### src/rtl/hamming_pkg.sv
// Shared definitions for the Hamming(21,16) + overall-parity SECDED counter path.
// The counter-side encoder and hamming_secded_decoder both use these helpers.
package hamming_pkg;
    localparam int DATA_W = 16;
    localparam int CODE_W = 22;
    localparam int NPAR   = 5;

    typedef logic [CODE_W-1:0] code_t;

    // Hamming position of data bits d0..d15; power-of-two positions hold check bits
    localparam int DATA_POS [DATA_W] = '{3, 5, 6, 7, 9, 10, 11, 12, 13, 14, 15, 17, 18, 19, 20, 21};

    function automatic logic [NPAR-1:0] calc_syndrome(input code_t code);
        logic [NPAR-1:0] syn;
        syn = '0;
        for (int i = 1; i < CODE_W; i++) begin
            if (code[NPAR'(i)]) syn = syn ^ NPAR'(i);
        end
        return syn;
    endfunction

    function automatic logic calc_parity(input code_t code);
        return ^code;
    endfunction

    function automatic logic [DATA_W-1:0] extract_data(input code_t code);
        logic [DATA_W-1:0] data;
        data = '0;
        for (int i = 0; i < DATA_W; i++) begin
            data[4'(i)] = code[NPAR'(DATA_POS[i])];
        end
        return data;
    endfunction
endpackage

### src/rtl/hamming_syndrome.sv
// Combinational syndrome and overall-parity generator for one SECDED codeword.
module hamming_syndrome
    import hamming_pkg::*;
(
    input  code_t           code,
    output logic [NPAR-1:0] syn,
    output logic            par
);
    assign syn = calc_syndrome(code);
    assign par = calc_parity(code);
endmodule

### src/rtl/hamming_secded_decoder.sv
// SECDED decoder for the protected 16-bit counter path: two-stage valid/ready pipeline
// that corrects single-bit errors, flags double-bit errors and keeps saturating counts.
module hamming_secded_decoder
    import hamming_pkg::*;
#(
    parameter int CNT_W = 16
) (
    input  logic              clk,
    input  logic              rst,
    input  logic              in_valid,
    output logic              in_ready,
    input  logic [CODE_W-1:0] in_code,
    output logic              out_valid,
    input  logic              out_ready,
    output logic [DATA_W-1:0] out_data,
    output logic              out_sec,
    output logic              out_ded,
    input  logic              clr_cnt,
    output logic [CNT_W-1:0]  sec_count,
    output logic [CNT_W-1:0]  ded_count
);
    code_t           s1_code;
    logic [NPAR-1:0] s1_syn;
    logic            s1_par;
    logic            v1;
    logic [NPAR-1:0] syn;
    logic            par;
    code_t           fixed_code;
    logic            dec_sec;
    logic            dec_ded;
    logic            load2;

    hamming_syndrome u_syndrome (
        .code (in_code),
        .syn  (syn),
        .par  (par)
    );

    assign load2    = !out_valid || out_ready;
    assign in_ready = !v1 || load2;

    always_ff @(posedge clk or negedge rst) begin
        if (!rst) begin
            v1      <= 1'b0;
            s1_code <= '0;
            s1_syn  <= '0;
            s1_par  <= 1'b0;
        end else if (in_ready) begin
            v1 <= in_valid;
            if (in_valid) begin
                s1_code <= in_code;
                s1_syn  <= syn;
                s1_par  <= par;
            end
        end
    end

    // Syndrome 0 with bad parity flips bit 0, which carries no data, so it shares the fix path
    always_comb begin
        fixed_code = s1_code;
        dec_sec    = 1'b0;
        dec_ded    = 1'b0;
        if (s1_par) begin
            if (s1_syn <= NPAR'(CODE_W - 1)) begin
                dec_sec            = 1'b1;
                fixed_code[s1_syn] = ~s1_code[s1_syn];
            end else begin
                dec_ded = 1'b1;
            end
        end else if (s1_syn != '0) begin
            dec_ded = 1'b1;
        end
    end

    always_ff @(posedge clk or negedge rst) begin
        if (!rst) begin
            out_valid <= 1'b0;
            out_data  <= '0;
            out_sec   <= 1'b0;
            out_ded   <= 1'b0;
        end else if (load2) begin
            out_valid <= v1;
            if (v1) begin
                out_data <= extract_data(fixed_code);
                out_sec  <= dec_sec;
                out_ded  <= dec_ded;
            end
        end
    end

    always_ff @(posedge clk or negedge rst) begin
        if (!rst) begin
            sec_count <= '0;
            ded_count <= '0;
        end else if (clr_cnt) begin
            sec_count <= '0;
            ded_count <= '0;
        end else if (out_valid && out_ready) begin
            if (out_sec && (sec_count != '1)) sec_count <= sec_count + CNT_W'(1);
            if (out_ded && (ded_count != '1)) ded_count <= ded_count + CNT_W'(1);
        end
    end
endmodule

### config.mk
export PLATFORM = asap7
export DESIGN_NAME = hamming_secded_decoder
export DESIGN_NICKNAME = d
export VERILOG_FILES = /design/src/rtl/hamming_pkg.sv /design/src/rtl/hamming_syndrome.sv /design/src/rtl/hamming_secded_decoder.sv
export SDC_FILE = /design/constraint.sdc
export NUM_CORES = 1
export LEC_CHECK = 0
export BUFFER_PORTS_ARGS = -buffer_cell BUFx2_ASAP7_75t_R
export CORE_AREA = 2 2 12.2 12.4
export CORNER = WC
export CTS_BUF_LIST = BUFx4_ASAP7_75t_R BUFx8_ASAP7_75t_R BUFx16f_ASAP7_75t_R
export DETAILED_ROUTE_END_ITERATION = 12
export DIE_AREA = 0 0 14.2 14.4
export PLACE_DENSITY = 0.81
export SLEW_MARGIN = 25
export SYNTH_ARGS = -nofsm -noshare
export SYNTH_HDL_FRONTEND = slang
export SYNTH_SLANG_ARGS = --single-unit
### constraint.sdc
# times in ps, capacitances in fF
create_clock -name clk -period 635 [get_ports clk]
set_input_delay 31.75 -clock clk [delete_from_list [all_inputs] [get_ports clk]]
set_output_delay 31.75 -clock clk [all_outputs]
set_load 5 [all_outputs]
# Word-level counts from Yosys, hierarchy flattened
# Cells that the tools add are included.
# Widths: inputs -> output; s select.
[word_totals]
mem_bits_ro = 0
latchBits = 0
register_bits = 72
memories = 0
inputBits = 27
word_cells = 82
out_inout_bits = 52
ram_bits = 0
[classes]
n_mul = 0
reduce_logical = 17
n_mux = 33
shifts = 0
n_addsub = 2
order_cmp = 3
eq_ne = 2
bitwise_logic = 15
n_div = 0
[op_table]
columns = ["operator", "count"]
rows = [
  ["$mux 16", 6],
  ["$add 16x1->16 const B", 2],
  ["$mux 4", 8],
  ["$ne 16x16->1 const B", 2],
  ["$mux 13", 2],
  ["$bwmux 22", 1],
  ["$reduce_xor 22->1", 1],
  ["$mux 3", 4],
  ["$not 2->2", 6],
  ["$not 3->3", 4],
  ["$mux 1", 8],
  ["$reduce_and 2->1", 4],
  ["$lt 5x6->1 const B", 1],
  ["$reduce_bool 2->1", 3],
  ["$bmux 1 s5", 1],
  ["$demux 1 s5", 1],
  ["$ge 5x1->1 const B", 1],
  ["$le 5x5->1 const B", 1],
  ["$reduce_bool 5->1", 1],
  ["$logic_and 1x1->1", 4],
  ["$mux 2", 2],
  ["$not 4->4", 1],
  ["$not 1->1 const A", 3],
  ["$logic_not 1->1", 2],
  ["2 further kinds", 3],
]

# Logic depth before layout (Yosys ltp)
# Gate-level depths: netlist of run 1.
[logic_depth]
depth_word = 26
mapped_depth = 8
mapped_depth_nobuf = 6

# Hierarchy
# Synthesis of run 1 repeated with hierarchy kept, for this count alone.
[unflattened]
hier_cells = 414
area_unflattened_um2 = 58.116
[by_module_without_submodules]
columns = ["mod", "cells_per_inst", "n_inst", "area_each_um2", "seq_area_each_um2"]
rows = [
  ["hamming_secded_decoder", 380, 1, 52.707, 25.019],
  ["hamming_syndrome", 34, 1, 5.409, 0.000],
]

# Worst setup path before layout of run 1
# No wires, ideal clock.
[synth_timing]
kind = "register to register"
from = "reg ded_count[1]"
to = "reg ded_count[14]"
required_time_ps = 601.7
path_stages_with_launch = 8
setup_slack_ps = 88.1
synth_period_minus_slack_ps = 546.9
arrival_ps = 513.6
setup_time_ps = 33.3
n_path_buf = 1
path_cell_list = "DFFASRHQNx1 -> OR5x1 -> OR4x1 -> OR5x1 -> BUFx6f -> OR4x2 -> XNOR2x1 -> AND2x4"
[synth_via]
elab_chain_len = 4
elab_cells_between_ends = 8
classes_between = "add/sub (1); eq/ne (1); mux (3); reduce/logical (3)"
[synth_rtl]
columns = ["element", "line_no", "source"]
rows = [
  ["start: declaration", "hamming_secded_decoder.sv:20", "output logic [CNT_W-1:0] ded_count"],
  ["start signal: assignment", "hamming_secded_decoder.sv:100", "if (out_ded && (ded_count != '1)) ded_count <= ded_count + CNT_W'(1);"],
  ["$add 16x1->16 or $ne 16x16->1 (tied branches)", "hamming_secded_decoder.sv:100", ""],
  ["$mux 16 or $logic_and 1x1->1 (tied branches)", "hamming_secded_decoder.sv:100", ""],
  ["$mux 16 or $reduce_bool 2->1 (tied branches)", "--", ""],
  ["$mux 16 or $reduce_and 2->1 (tied branches)", "--", ""],
]
# Parallel ways exist; a longest one is shown, timed or not. The select of a mux whose other input is x is not followed.
# A chain may end at the register's enable or synchronous reset.

# Final worst setup path of run 1
# Same ends and word-level chain as after synthesis.

==> impl_metrics.ini, run 1 <==
[pwr]
power_mw = 0.2667
vdd_drop_max_v = 0.001828
power_density_mw_per_mm2 = 3825
leakage_nw = 695.4

[detailed_routing]
post_drt_wl_per_cell_um = 1.780
wl_m2_um = 424
finalWirelength_mm = 1.157
wl_m4_um = 111
dr_wl_m3_um = 577
dr.first_iter.drc_count = 96
antenna_left = 0
drc = 0
vias = 4162
vias_per_cell = 6.403
firstDrtPassIters = 2

[die]
dieHeight_um = 14.40
core_um2 = 100.9
pin_count = 79
die_w_um = 14.20
dieArea_um2 = 204.5
initial_utilization = 0.5735
rows = 37

[logic_synthesis]
synth_area_um2 = 57.85
yosysTopAreaCell = DFFASRHQNx1
synth_top_flop_cell = DFFASRHQNx1
yosysWarnings = 1
syn-instance-count = 418
synthTopCellsByCount = 65 x DFFASRHQNx1, 59 x INVx1, 37 x XNOR2x2, 32 x AO21x1, 30 x BUFx2
ys_ff_latch = 65
syn_avg_cell_area_um2 = 0.1384
synth_cell_type_count = 33
synth_top_area_frac = 0.4259
yosysMostFrequentCell = DFFASRHQNx1
synth_area_leaders = DFFASRHQNx1 43%, XNOR2x2 10%, AO21x1 4.8%
ys_seq_area_frac = 0.4259
async_flop_share = 1.000

[worst_setup_path]
worstPathRequired_ps = 695
regToRegStartpoint = ded_count[1]$_DFFE_PN0P_
startpoint_type = flip-flop
worstPathArrival_ps = 631
cp-end-kind = flip-flop
crit_type = flip-flop to flip-flop
reg2regPathDepth = 6
r2r-end = ded_count[14]$_DFFE_PN0P_
r2r_slack_ps = 64
cp_max_fo = 8

[clocking]
cts_tree = done
clockBufferDepth = 2
cts_max_level = 3
clkSlewWorstSetupHoldPaths_ps = 32
numClockSinks = 65
cts_made_buffers = 9
cts-root-buf = BUFx4
cts_setup_buffers = 0
clk-insertion-delay-late_ps = 90

[placement]
place_congestion = 0.5853
place_ws_ps = 69.99
dp_hpwl_um = 884.1
port_buffers = 70
place_area_um2 = 66.12

[min_path]
hold_depth = 3
hold_path_class = primary input to flip-flop
hold_end = sec_count[3]$_DFFE_PN0P_
min_from = clr_cnt

[sta]
fin_crit_ps = 570.8
fin_tns_setup_ps = 0
layout_setup_ws_ps = 64.16
fin_hold_ws_ps = 4.226
worstMarginPinSlew_ps = 209.8
hold_viol_final = 0
rsz0062_at_grt = no
skew_ps = 6.630
relSlewSlack = 0.3444
fmax_mhz = 1752
post-route-period-util = 0.8990
finalSetupViolations = 0
maxSlewViolCount = 0

[layout]
area_delta_synth_final_pct = 20.54
final_cell_area_um2 = 69.74
fillCellCount = 586
finalNetCount = 599
final_layout_size_suffix_gt1_frac = 0.3663
num_antenna_cells = 0

[status]
status = finished, final reports clean

[global_routing]
grt_pass1_wl_mm = 1.888
grt_usage = 0.07013
grt_pass1_vias = 3935
grt-ovfl-total = 0
grt_max_degree = 45

[run]
maxCapViolations = 0
-- layer usage --
layer  track usage  part of all wire  vias up
M1               -                 -     1598
M2          0.1525              0.37     2280
M3          0.1387              0.50      229
M4         0.02664             0.096       55
M5         0.02568             0.037        0
M6               0                 0        0
M7               0                 0        -
-- area by class of cell --
class	count	area, um2	area share
Tap cell	74	2.158	0.03094
Tie cell	73	3.193	0.04579
Multi-Input combinational cell	261	28.21	0.4046
Clock buffer	11	1.196	0.01714
Clock inverter	4	0.2333	0.003345
Inverter	59	2.581	0.03701
Timing Repair Buffer	103	7.523	0.1079
Sequential cell	65	24.64	0.3533
-- registers in the layout, summed over array words and instances, names as in the netlist --
register   count
out_data       8
out_valid      1
s1_par         1
sec_count     16
s1_syn         4
s1_code       16
out_sec        1
ded_count     16
out_ded        1
v1             1
-- worst max-delay path, stage by stage, from the launching register on --
cell         delay, ps
DFFASRHQNx1        118
OR5x1               93
OR4x1               75
OR5x1              112
OR4x2               88
XNOR2x1             24
AND2x4              31
-- repair_timing --
action | 4_1_cts | 5_1_grt
hold buffers | 28 | 2
endpoints found under the setup margin | 0 | 0
endpoints found under the hold margin | 66 | 2
gates resized for setup | 0 | 0
-- cell families (layout without fill, tap and decap cells) --
logic type | Yosys count | after routing | share of synthesized area
AND/OR/NAND/NOR | 137 | 137 | 0.2203
buffers and inverters | 90 | 177 | 0.08493
AO/OA/AOI/OAI | 81 | 81 | 0.1479
flip-flops | 65 | 65 | 0.4259
XOR/XNOR | 43 | 43 | 0.1195
other | 2 | 73 | 0.001512
-- power breakdown --
group	total, mW	internal (mW)	leakage (nW)	switching, mW
clock network	0.0594	0.0275	22.6	0.0320
registers	0.0974	0.0833	137	0.0139
logic	0.110	0.0515	536	0.0579
-- worst max path at each step --
stage	startpoint	endpoint	depth (start not counted)
detailed placement	ded_count[1]$_DFFE_PN0P_	ded_count[14]$_DFFE_PN0P_	6
floorplan	ded_count[1]$_DFFE_PN0P_	ded_count[14]$_DFFE_PN0P_	7
finish	ded_count[1]$_DFFE_PN0P_	ded_count[14]$_DFFE_PN0P_	6
CTS	ded_count[1]$_DFFE_PN0P_	ded_count[14]$_DFFE_PN0P_	6
global placement	ded_count[1]$_DFFE_PN0P_	ded_count[14]$_DFFE_PN0P_	6
global route	ded_count[1]$_DFFE_PN0P_	ded_count[14]$_DFFE_PN0P_	6
-- cell usage in the layout (no fill, tap or decap), types with 10 or more instances in the layout --
master and instances:
INVx1 59, AO21x1 32, NAND2x1 19, OR4x1 11
BUFx2 102, OAI21x1 10, OA21x2 13, AND2x2 14
TIEHIx1 65, DFFASRHQNx1 65, NOR2x1 26, OR3x1 18
AND3x1 25, OA211x2 10, BUFx4 10, XNOR2x2 37
-- stage by stage --
stage          cells    util
2_1_floorplan    489       -
3_3_place_gp     605  0.6554
3_5_place_dp     605  0.6554
4_1_cts          648  0.6898
5_1_grt          650  0.6913
6_report         650  0.6913
No activity file was read; power rests on OpenSTA's default activity.
==> run 2, diff against run 1 <==
--- a/config.mk
+++ b/config.mk
@@ -6,12 +6,12 @@
 export NUM_CORES = 1
 export LEC_CHECK = 0
 export BUFFER_PORTS_ARGS = -buffer_cell BUFx2_ASAP7_75t_R
-export CORE_AREA = 2 2 12.2 12.4
+export CORE_AREA = 2 2 13.5 13.7
 export CORNER = WC
 export CTS_BUF_LIST = BUFx4_ASAP7_75t_R BUFx8_ASAP7_75t_R BUFx16f_ASAP7_75t_R
 export DETAILED_ROUTE_END_ITERATION = 12
-export DIE_AREA = 0 0 14.2 14.4
-export PLACE_DENSITY = 0.81
+export DIE_AREA = 0 0 15.5 15.7
+export PLACE_DENSITY = 0.67
 export SLEW_MARGIN = 25
 export SYNTH_ARGS = -nofsm -noshare
 export SYNTH_HDL_FRONTEND = slang
==> impl_metrics.ini, run 2 (synthesis gave the netlist of run 1 again) <==
[status]
status = finished, final reports clean

[layout]
num_antenna_cells = 0
layout_commonest_cell = BUFx2
fin_cells = 663
seqCellArea_um2 = 24.64
final_cell_mix = 104 x BUFx2, 65 x DFFASRHQNx1, 65 x TIEHIx1
final_cell_area_um2 = 70.49
area_delta_synth_final_pct = 21.85
finalNetCount = 601
fillCellCount = 725
multi_input_area_um2 = 28.21
top_regs = ded_count: 16 flops, s1_code: 16 flops, sec_count: 16 flops
fin_util = 0.5430
final_layout_size_suffix_gt1_frac = 0.3696

[sta]
skew_ps = 6.411
fmax_mhz = 1737
fin_crit_ps = 575.7
finalSetupViolations = 0
hold_viol_final = 0
worstMarginPinSlew_ps = 210.5
maxSlewViolCount = 0
post-route-period-util = 0.9067
rsz0062_at_grt = no
relSlewSlack = 0.3423
fin_tns_setup_ps = 0

[detailed_routing]
antenna_left = 0
dr.first_iter.drc_count = 77
vias_per_cell = 6.184
wl_m4_um = 97
firstDrtPassIters = 3
drc = 0
vias = 4100
finalWirelength_mm = 1.181
post_drt_wl_per_cell_um = 1.781
dr_wl_m3_um = 610
wl_m2_um = 437

[placement]
port_buffers = 70
place_congestion = 0.5509
placed_cells = 616
place_area_um2 = 66.48
dp_hpwl_um = 921

[worst_setup_path]
worstPathRequired_ps = 696
startpoint_type = flip-flop
crit_family = simple AND/OR/NAND/NOR gates
slowest_stage = DFFASRHQNx1
cp-end-kind = flip-flop
crit_type = flip-flop to flip-flop
critPathMaxStageDelay_ps = 119
path_cells = OR5x1, OR4x1, OR5x1, OR4x2, XNOR2x1, AND2x4
crit_buf_inv = 0
worstPathArrival_ps = 636
cp_max_fo = 8
crit_top_cell = OR5x1

[die]
core_um2 = 129.8
initial_utilization = 0.4456
dieArea_um2 = 243.4
die_w_um = 15.50
dieHeight_um = 15.70
pin_count = 79
rows = 42

[clocking]
clockBufferDepth = 2
cts_max_level = 3
cts_made_buffers = 9
cts-root-buf = BUFx4
cts_tree = done
clkSlewWorstSetupHoldPaths_ps = 32
clk-insertion-delay-late_ps = 90
numClockSinks = 65
cts_setup_buffers = 0

[global_routing]
grt_pass1_wl_mm = 1.916
grt_pass1_vias = 3871
grt_max_degree = 46
grt-ovfl-total = 0
grt_usage = 0.05916

[run]
maxCapViolations = 0

[pwr]
power_density_mw_per_mm2 = 3917
power_mw = 0.2762
vdd_drop_max_v = 0.001631
leakage_nw = 704.1

[min_path]
hold_path_class = primary input to flip-flop
==> run 2: what timing repair did <==
| action | 4_1_cts | 5_1_grt |
|---|---|---|
| resized for setup | 0 | 0 |
| endpoints found under the hold margin | 67 | 2 |
| hold buffers | 29 | 2 |
==> run 2: tightest hold or removal path, stage by stage <==
cell	delay, ps
BUFx2	19
BUFx2	45
OAI22x1	20
==> run 2: report_power, final <==
part	total, mW	switching (mW)	internal (mW)
registers	0.0953	0.0119	0.0833
logic	0.112	0.0600	0.0518
clock network	0.0685	0.0340	0.0344
total	0.276	0.106	0.170
==> run 2: metal layers <==
metal  part of all wire  global-route usage  up-vias
M7                    0                   0        -
M1                    -                   -     1603
M5                0.030             0.01573        0
M2                 0.37              0.1242     2233
M6                    0                   0        0
M4                0.082             0.02287       51
M3                 0.52              0.1238      213
==> run 2: worst paths after layout <==
check,startpoint,end,slack [ps],depth (start not counted)
min in group asynchronous,rst,sec_count[13]$_DFFE_PN0P_,21,3
worst max-delay path,ded_count[1]$_DFFE_PN0P_,ded_count[14]$_DFFE_PN0P_,59,6
worst max register to register,ded_count[1]$_DFFE_PN0P_,ded_count[14]$_DFFE_PN0P_,59,6
worst min-delay path,clr_cnt,sec_count[15]$_DFFE_PN0P_,2,3
max in group asynchronous,rst,out_data[4]$_DFFE_PN0P_,444,4
worst min register to register,sec_count[15]$_DFFE_PN0P_,sec_count[15]$_DFFE_PN0P_,89,1
==> run 2: final cells by class <==
cell class / count / area share
well taps: 84 / 0.03475
inverters: 59 / 0.03661
clock buffers: 12 / 0.02048
multi-input cells: 261 / 0.4002
repair buffers: 105 / 0.1088
clock inverters: 4 / 0.004343
tie cells: 73 / 0.04529
flip-flops and latches: 65 / 0.3495
==> run 2: through the flow <==
| stage | hold WS, ps | setup WS, ps |
|---|---|---|
| floorplan | 3.502 | 88.05 |
| global placement | 64.77 | 71.99 |
| detailed placement | 66.11 | 66.42 |
| CTS | 0.03821 | 60.23 |
| global route | 0.3592 | 43.60 |
| finish | 2.054 | 59.26 |
==> run 3, diff against run 2 <==
==> constraint.sdc (replaced) <==
# times in ps, capacitances in fF
create_clock -name clk -period 635 [get_ports clk]
set_input_delay 127 -clock clk [delete_from_list [all_inputs] [get_ports clk]]
set_output_delay 127 -clock clk [all_outputs]
set_load 5 [all_outputs]
==> impl_metrics.ini, run 3 (synthesis gave the netlist of run 1 again) <==
[status]
status = finished, final reports clean

[global_routing]
grt_usage = 0.06013
grt_pass1_wl_mm = 1.910
grt-ovfl-total = 0
grt_max_degree = 22
grt_pass1_vias = 3699

[clocking]
cts_tree = done
clkSlewWorstSetupHoldPaths_ps = 34
cts_setup_buffers = 0
ctsResizeCount = 0
cts-root-buf = BUFx4
cts_max_level = 3
cts_hold_buffers = 0
cts_made_buffers = 9
clk-insertion-delay-late_ps = 91
clockBufferDepth = 2
numClockSinks = 65

[run]
maxCapViolations = 0

[placement]
port_buffers = 70
place_ws_ps = 64.92
place_congestion = 0.5473
dp_hpwl_um = 941.3

[sta]
relSlewSlack = 0.4744
worstMarginPinSlew_ps = 168.2
maxSlewViolCount = 0
fin_tns_setup_ps = 0
fin_crit_ps = 577.5
finalSetupViolations = 0
fmax_mhz = 1732
skew_ps = 6.432
post-route-period-util = 0.9094
rsz0062_at_grt = no
layout_setup_ws_ps = 57.51
hold_viol_final = 0

[worst_setup_path]
cp-end-kind = flip-flop
crit_type = flip-flop to flip-flop
cp_max_fo = 8
worstPathRequired_ps = 699
worstPathArrival_ps = 641
r2r_slack_ps = 58
startpoint_type = flip-flop

[detailed_routing]
vias_per_cell = 6.292
dr.first_iter.drc_count = 105
vias = 3989
antenna_left = 0
firstDrtPassIters = 4
drc = 0
post_drt_wl_per_cell_um = 1.847
finalWirelength_mm = 1.171

[layout]
top_regs = ded_count: 16 flops, s1_code: 16 flops, sec_count: 16 flops
finalNetCount = 572
num_antenna_cells = 0
final_cell_mix = 73 x BUFx2, 65 x DFFASRHQNx1, 65 x TIEHIx1
area_delta_synth_final_pct = 18.57
final_layout_size_suffix_gt1_frac = 0.3364
layout_commonest_cell = BUFx2
fillCellCount = 710

[die]
rows = 42
core_um2 = 129.8
dieArea_um2 = 243.4
die_w_um = 15.50
dieHeight_um = 15.70
pin_count = 79
initial_utilization = 0.4456

[pwr]
power_mw = 0.2704
power_density_mw_per_mm2 = 3942
vdd_drop_max_v = 0.001559
leakage_nw = 682.6

[min_path]
hold_path_class = primary input to async pin
run 3: final timing paths:
path                                     startpoint                        end  cells past startpoint
min in group clk                          out_ready      out_valid$_DFFE_PN0P_                      2
min                                             rst   ded_count[4]$_DFFE_PN0P_                      1
max in group asynchronous                       rst   ded_count[8]$_DFFE_PN0P_                      3
max reg2reg                ded_count[1]$_DFFE_PN0P_  ded_count[14]$_DFFE_PN0P_                      6
max                        ded_count[1]$_DFFE_PN0P_  ded_count[14]$_DFFE_PN0P_                      6
min reg2reg                 out_data[7]$_DFFE_PN0P_    out_data[7]$_DFFE_PN0P_                      1
run 3: metal layers:
| metal | up-vias | GRT usage | wire, um |
|---|---|---|---|
| M1 | 1545 | - | - |
| M2 | 2155 | 0.1282 | 437 |
| M5 | 0 | 0.02192 | 45 |
| M3 | 230 | 0.1203 | 584 |
| M7 | - | 0 | 0 |
| M6 | 0 | 0 | 0 |
| M4 | 59 | 0.02271 | 104 |
run 3: cell type report:
type                    count  area [um2]  share of cell area
clock buffers              11       1.268             0.01849
clock inverters             5      0.3499            0.005101
multi-input cells         261       28.21              0.4113
inverters                  59       2.581             0.03762
flip-flops and latches     65       24.64              0.3592
well taps                  84       2.449             0.03571
tie cells                  73       3.193             0.04655
repair buffers             76       5.905             0.08608
run 3: power by group:
part           switching, mW  leakage [nW]  internal [mW]  total [mW]
Clock                 0.0345          26.4         0.0303      0.0649
Combinational         0.0592           519         0.0506       0.110
Sequential            0.0118           137         0.0833      0.0952
Total                  0.106           683          0.164       0.270
run 3: worst max-delay path, stage by stage, from the launching register on:
cell,delay (ps)
DFFASRHQNx1,121
OR5x1,97
OR4x1,76
OR5x1,112
OR4x2,88
XNOR2x1,24
AND2x4,31
run 3: through the flow:
| step | std cells | utilization | hold slack, ps | cell area (um2) |
|---|---|---|---|---|
| 2_1_floorplan | 489 | - | 79.57 | 60.96 |
| 3_3_place_gp | 616 | 0.5121 | 90.15 | 66.48 |
| 3_5_place_dp | 618 | 0.5159 | 90.59 | 66.98 |
| 4_1_cts | 634 | 0.5284 | 33.87 | 68.60 |
| 5_1_grt | 634 | 0.5284 | 31.14 | 68.60 |
| 6_report | 634 | 0.5284 | 36.81 | 68.60 |
